## config.mk

```make
export PLATFORM = ihp-sg13g2
export DESIGN_NAME = hall_sensor_decoder
export DESIGN_NICKNAME = d
export VERILOG_FILES = /design/src/rtl/hall_sensor_decoder.sv
export SDC_FILE = /design/constraint.sdc
export NUM_CORES = 1
export LEC_CHECK = 0
export BUFFER_PORTS_ARGS = -buffer_cell sg13g2_buf_4
export CORE_MARGIN = 22
export CORE_UTILIZATION = 58
export DETAILED_ROUTE_END_ITERATION = 12
export GPL_ROUTABILITY_DRIVEN = 0
export GPL_TIMING_DRIVEN = 1
export MAX_ROUTING_LAYER = Metal4
export PLACE_DENSITY = 0.81
export SLEW_MARGIN = 20
export SYNTH_ARGS = -nofsm -noshare
export SYNTH_HDL_FRONTEND = slang
export SYNTH_SLANG_ARGS = --single-unit
```

## constraint.sdc

```tcl
create_clock -name clk -period 2.6 [get_ports clk]
set_input_delay 0.52 -clock clk [delete_from_list [all_inputs] [get_ports clk]]
set_output_delay 0.52 -clock clk [all_outputs]
set_load 0.02 [all_outputs]
```

## src/rtl/hall_sensor_decoder.sv

```systemverilog
// BLDC Hall sensor decoder: synchronizes and debounces the 3-bit Hall code, then tracks
// sector, direction, signed position and commutation period, flagging faults and stall.
module hall_sensor_decoder #(
  parameter int unsigned SYNC_STAGES = 2,
  parameter int unsigned DEB_CYCLES  = 16,
  parameter int unsigned PERIOD_W    = 20,
  parameter int unsigned TIMEOUT     = 1000000
) (
  input  logic                clk,
  input  logic                rst_n,
  input  logic [2:0]          h,
  output logic [2:0]          sector,
  output logic                dir,
  output logic                valid,
  output logic                fault,
  output logic                stall,
  output logic [PERIOD_W-1:0] period,
  output logic                period_stb,
  output logic [15:0]         pos
);

  localparam int unsigned         CNT_W     = (DEB_CYCLES > 1) ? $clog2(DEB_CYCLES) : 1;
  localparam logic [CNT_W-1:0]    CNT_MAX   = CNT_W'(DEB_CYCLES - 1);
  localparam logic [PERIOD_W-1:0] TIMEOUT_V = PERIOD_W'(TIMEOUT);

  typedef enum logic [1:0] {S_INIT, S_TRACK, S_FAULT} state_t;

  function automatic logic [2:0] decode(input logic [2:0] code);
    case (code)
      3'b001:  decode = 3'd1;
      3'b011:  decode = 3'd2;
      3'b010:  decode = 3'd3;
      3'b110:  decode = 3'd4;
      3'b100:  decode = 3'd5;
      3'b101:  decode = 3'd6;
      default: decode = 3'd0;
    endcase
  endfunction

  // Input synchronizer chain; the oldest stage feeds the filter.
  logic [SYNC_STAGES-1:0][2:0] sync_q;
  logic [2:0]                  sync_out;

  always_ff @(posedge clk or negedge rst_n) begin
    if (!rst_n) sync_q <= '0;
    else        sync_q <= {sync_q[SYNC_STAGES-2:0], h};
  end

  assign sync_out = sync_q[SYNC_STAGES-1];

  // Debounce filter: a candidate must stay stable DEB_CYCLES samples and differ from the last accepted code.
  logic [2:0]       cand;
  logic [2:0]       last_code;
  logic [CNT_W-1:0] cnt;
  logic             accept_c;

  assign accept_c = (cnt == CNT_MAX) && (cand != last_code);

  always_ff @(posedge clk or negedge rst_n) begin
    if (!rst_n) begin
      cand      <= 3'b000;
      cnt       <= '0;
      last_code <= 3'b000;
    end else begin
      if (sync_out != cand) begin
        cand <= sync_out;
        cnt  <= '0;
      end else if (cnt != CNT_MAX) begin
        cnt <= cnt + CNT_W'(1);
      end
      if (accept_c) last_code <= cand;
    end
  end

  // Commutation period timer, saturating at TIMEOUT.
  logic [PERIOD_W-1:0] timer;
  logic [PERIOD_W-1:0] timer_d;

  always_comb begin
    if (accept_c)                timer_d = '0;
    else if (timer >= TIMEOUT_V) timer_d = TIMEOUT_V;
    else                         timer_d = timer + PERIOD_W'(1);
  end

  state_t              state;
  state_t              state_d;
  logic [2:0]          sector_d;
  logic [2:0]          new_sec;
  logic [2:0]          fwd_sec;
  logic [2:0]          rev_sec;
  logic                dir_d;
  logic                valid_d;
  logic                fault_d;
  logic                stb_d;
  logic                first;
  logic                first_d;
  logic [PERIOD_W-1:0] period_d;
  logic [15:0]         pos_d;

  // Next state and next output values; only an accepted code changes anything.
  always_comb begin
    state_d  = state;
    sector_d = sector;
    dir_d    = dir;
    valid_d  = valid;
    fault_d  = fault;
    period_d = period;
    stb_d    = 1'b0;
    pos_d    = pos;
    first_d  = first;
    new_sec  = decode(cand);
    fwd_sec  = (sector == 3'd6) ? 3'd1 : sector + 3'd1;
    rev_sec  = (sector == 3'd1) ? 3'd6 : sector - 3'd1;
    if (accept_c) begin
      case (state)
        S_TRACK: begin
          if (new_sec == fwd_sec || new_sec == rev_sec) begin
            sector_d = new_sec;
            dir_d    = (new_sec == fwd_sec);
            pos_d    = (new_sec == fwd_sec) ? pos + 16'd1 : pos - 16'd1;
            first_d  = 1'b0;
            // The timer holds cycles-1 just before the accepting edge.
            if (!stall && !first) begin
              period_d = timer + PERIOD_W'(1);
              stb_d    = 1'b1;
            end
          end else begin
            state_d  = S_FAULT;
            sector_d = 3'd0;
            valid_d  = 1'b0;
            fault_d  = 1'b1;
          end
        end
        default: begin
          if (new_sec != 3'd0) begin
            state_d  = S_TRACK;
            sector_d = new_sec;
            valid_d  = 1'b1;
            fault_d  = 1'b0;
            first_d  = 1'b1;
          end else begin
            state_d  = S_FAULT;
            sector_d = 3'd0;
            valid_d  = 1'b0;
            fault_d  = 1'b1;
          end
        end
      endcase
    end
  end

  always_ff @(posedge clk or negedge rst_n) begin
    if (!rst_n) begin
      state      <= S_INIT;
      sector     <= 3'd0;
      dir        <= 1'b1;
      valid      <= 1'b0;
      fault      <= 1'b0;
      stall      <= 1'b0;
      period     <= '0;
      period_stb <= 1'b0;
      pos        <= 16'd0;
      timer      <= '0;
      first      <= 1'b0;
    end else begin
      state      <= state_d;
      sector     <= sector_d;
      dir        <= dir_d;
      valid      <= valid_d;
      fault      <= fault_d;
      stall      <= (timer_d == TIMEOUT_V);
      period     <= period_d;
      period_stb <= stb_d;
      pos        <= pos_d;
      timer      <= timer_d;
      first      <= first_d;
    end
  end

endmodule
```

# Word level (Yosys, flattened, before mapping)
# Cells that the tools add are included.
[word_totals]
latchBits = 0
out_inout_bits = 44
inputBits = 5
elab_cells = 80
rom_bits = 0
mem_bits_rw = 0
ff_bits = 83
mem_count = 0
[classes]
mul = 0
mux = 27
add_sub_neg = 6
shifts = 0
eq_ne = 18
n_lt_le_gt_ge = 1
reduce_logical = 12
bitwise = 0
div_mod_pow = 0
[op_table]
columns = ["cell", "n"]
rows = [
  ["$mux 20", 2],
  ["$add 20x1->20 const B", 1],
  ["$eq 20x20->1 const B", 1],
  ["$ge 20x20->1 const B", 1],
  ["$pmux 3 s6", 1],
  ["$add 16x1->16 const B", 1],
  ["$mux 16", 1],
  ["$sub 16x1->16 const B", 1],
  ["$mux 3", 5],
  ["$mux 1", 13],
  ["$eq 3x3->1 const B", 4],
  ["$mux 4", 2],
  ["$eq 3x1->1 const B", 2],
  ["$eq 3x2->1 const B", 2],
  ["$eq 3x3->1", 2],
  ["$mux 2", 3],
  ["$ne 3x3->1", 2],
  ["$reduce_and 3->1", 2],
  ["$add 4x1->4 const B", 1],
  ["$eq 4x4->1 const B", 1],
  ["$ne 2x2->1 const B", 2],
  ["$ne 4x4->1 const B", 1],
  ["$reduce_and 4->1", 1],
  ["$reduce_bool 2->1", 2],
  ["other kinds (8)", 10],
]

# Depth between registers and ports, before layout
[depth]
ltp_word = 7
ltp_mapped = 10
mapped_depth_nobuf = 7

# Worst setup path before layout
# Ideal clock, no wire load.
[synth_path]
path_kind = "flip-flop to flip-flop"
start = "register timer[0]"
end = "register period[18]"
setup_time_ns = 0.130
path_stages_with_launch = 8
t_arrival_ns = 1.328
required_time_ns = 2.470
period_less_slack_ns = 1.458
path_buffers = 0
setup_slack_ns = 1.142
cell_sequence = "dfrbpq_1 nand4_1 nor3_2 nor2b_2 and4_2 nand3_1 xor2_1 o21ai_1"
[synth_via]
elab_chain_len = 1
[synth_rtl]
columns = ["item", "line", "text"]
rows = [
  ["start: declaration", "76", "logic [PERIOD_W-1:0] timer;"],
  ["start signal: assignment", "175", "timer <= timer_d;"],
  ["$add 20x1->20", "124", "period_d = timer + PERIOD_W'(1);"],
  ["end signal: assignment", "172", "period <= period_d;"],
  ["end: declaration", "17", "output logic [PERIOD_W-1:0] period,"],
]
# No other way between the ends.
# A chain may end at the register's enable or synchronous reset.

# Final worst setup path
[layout_path]
start = "register cand[0]"
end = "register pos[11]"
[layout_via]
elab_chain_len = 5
word_cells_on_any_way = 14
cone_classes = "9 x eq/ne; 2 x mux; 3 x reduce/logical"
[layout_rtl]
columns = ["item", "line", "text"]
rows = [
  ["start: declaration", "52", "logic [2:0] cand;"],
  ["start signal: assignment", "66", "cand <= sync_out;"],
  ["$eq 3x3->1, or another cell as far along", "29", "case (code)"],
  ["$pmux 3 s6", "29", ""],
  ["$eq 3x3->1, on equally long branches", "117, 120", ""],
  ["$logic_or 1x1->1", "117", "if (new_sec == fwd_sec || new_sec == rev_sec) begin"],
  ["$reduce_and 3->1 (no line)", "--", ""],
  ["end signal: assignment", "174", "pos <= pos_d;"],
  ["end: declaration", "19", "output logic [15:0] pos"],
]
# Parallel ways exist; a longest one is shown, timed or not.

==> flow_summary.toml <==
[outcome]
status = "finished, violations left"
violations = "fanout limit"

[timing]
rsz0062_at_grt = "false"
fin_crit_ns = 1.924
finalCritPeriodShare_pct = 73.98
tightest_slew_ns = 0.3256
slew_violations = 0
setup_violations = 0
max_freq_mhz = 519.9
slew_headroom_pct = 87.01
tns_ns = 0
hold-worst-slack_ns = 0.1940
fin_skew_ns = 0.005238
timing.final.hold_violations = 0
drv_fanout = 1

[floorplanning]
num_tap_cells = 0
start_util_pct = 58.62
fp.dieH_um = 154.4
rows = 29
die_area_um2 = 23830
die_w_um = 154.4
io_pins = 49
core_area_um2 = 12050

[layout]
drive_gt1_share_pct = 14.34
area_growth_pct = 17.75
mostFrequentLayoutCells = "dfrbpq_1, buf_4, nand2_1"
nFillCells = 549
multi_input_area_um2 = 2854
seq_area_um2 = 3968
final_common_cell = "dfrbpq_1"
nets = 480
antenna_cells = 0

[pwr]
cellLeakagePower_nw = 291.0
cellPowerDensity_nw_per_um2 = 307.2
vdd_drop_max_mv = 2.249

[detailed_routing]
vias = 2973
drtIter0Drc = 198
vias_per_cell = 6.092
drc_errors = 0
avgRoutedWirePerCell_um = 23.76
wl_um = 11600
postRouteAntennaNets = 0
drtPass1Iterations = 4

[critical_path]
crit_path_end = "pos[11]"
arrival_ns = 2.14
path_class = "reg2reg"
critical_path_required_ns = 2.81
reg2reg_to = "pos[11]"
start_kind = "register"
critPathLaunch = "cand[0]"
reg2reg_depth = 10
worst_r2r_startpoint = "cand[0]"
ff2ff_setup_slack_ns = 0.68
critPathMaxFanout = 8
end_kind = "register"

[placement]
place_hpwl_um = 8895
port_buffers = 48

[clock_network]
cts_resized = 0
clk_path_buf_depth = 2
worst_setup_hold_path_clk_slew_ns = 0.04
cts_setup_buffers = 0
cts_hold_buf = 0
clock-root-buffer = "buf_4"
cts.sinks = 81
insertion_delay_ns = 0.33
numCtsBuffers = 17
htree_levels = 4
cts_tree = "built"

[worst_hold_path]
hold_path_class = "reg2reg"

[synth]
synthCells = 394
netlist_area_um2 = 7063
yosysUniqueCellTypes = 31
syn-num-nets = 399
yosys_warnings = 1
avgSynthCellArea_um2 = 17.93
ys_ff_latch = 81
synth-seq-area-share_pct = 56.18

[global_route]
track_usage_pct = 9.616
grt_pass1_vias = 2956
antenna_found_initial = 0
overflow = 0
grt_pass1_wl_um = 18660
grt_max_degree = 17

[flow_run]
cap_violations = 0
## cell families after synthesis
family / synth area share (%)
DFF: 56.18
muxes: 1.284
AOI/OAI and AO/OA: 9.758
xor gates and xnor gates: 8.837
and+or+nand+nor: 20.52
buffers and inverters: 3.416
## where the power goes
part / internal, mW / switching (mW) / total [mW]
Clock: 0.481 / 0.334 / 0.815
Sequential: 1.68 / 0.00482 / 1.69
Combinational: 0.0200 / 0.0333 / 0.0533
## how the worst min path moves through the flow
| stage | slack [ns] | endpoint | startpoint | depth (start not counted) |
|---|---|---|---|---|
| floorplan | 0.18 | sync_out[0] | sync_q[0] | 0 |
| global route | 0.20 | sync_out[1] | sync_q[1] | 0 |
| finish | 0.19 | sync_out[1] | sync_q[1] | 0 |
| CTS | 0.19 | sync_out[1] | sync_q[1] | 0 |
| global placement | 0.19 | sync_out[1] | sync_q[1] | 0 |
| detailed placement | 0.18 | sync_out[1] | sync_q[1] | 0 |
## metal layers
metal	global-route usage (%)	wire length (um)
Metal2	18.40	6670
Metal3	10.24	4745
Metal4	0	179
Metal5	-	0
## through the flow
step | utilization, % | cell area, um^2 | total power, mW | std cells | setup WS [ns]
2_1_floorplan | - | 7063 | 1.730 | 394 | 1.142
3_3_place_gp | 65.10 | 7844 | 1.755 | 456 | 0.7861
3_5_place_dp | 65.10 | 7844 | 1.756 | 456 | 0.7186
4_1_cts | 69.03 | 8317 | 2.569 | 488 | 0.7014
5_1_grt | 69.03 | 8317 | 2.625 | 488 | 0.5110
6_report | 69.03 | 8317 | 2.555 | 488 | 0.6764
## cell usage after synthesis, drive strengths merged
master | instances | area [um^2]
and2 | 6 | 54.43
nor3 | 9 | 88.91
dfrbpq | 81 | 3968
nand3b | 5 | 63.50
nor4 | 5 | 54.43
xnor2 | 16 | 232.2
a21oi | 33 | 299.4
nand4 | 9 | 97.98
nand3 | 20 | 181.4
mux2 | 5 | 90.72
or2 | 8 | 74.39
a221oi | 3 | 43.55
buf | 20 | 165.1
nor2 | 23 | 166.9
nand2b | 14 | 127.0
and4 | 4 | 59.88
or4 | 5 | 72.58
nand2 | 39 | 283.0
inv | 14 | 76.20
and3 | 1 | 12.70
o21ai | 31 | 281.2
xor2 | 27 | 391.9
nor2b | 5 | 48.99
a22oi | 6 | 65.09
or3 | 5 | 63.50
## sequential cells by signal, summed over array words and instances (netlist names), 3 cells and up
name / flops
cand: 3
cnt: 4
last_code: 3
period: 20
pos: 16
sector: 3
sync_out: 3
sync_q: 3
timer: 20
## cell type report
type                            count  share of cell area, %
Sequential cell                    81                  47.71
Multi-Input combinational cell    279                  34.31
Timing Repair Buffer               82                  11.37
Clock buffer                       17                  4.712
Clock inverter                     15                 0.9817
Inverter                           14                 0.9162
## worst max-delay path: stages (launching register included)
cell and delay (ns):
dfrbpq_1 0.25, buf_1 0.19, inv_1 0.13, nor4_1 0.18
a221oi_1 0.07, a22oi_1 0.29, buf_1 0.20, buf_1 0.15
nand4_1 0.13, a21oi_1 0.10, xor2_1 0.11
No activity file was read; power rests on OpenSTA's default activity.
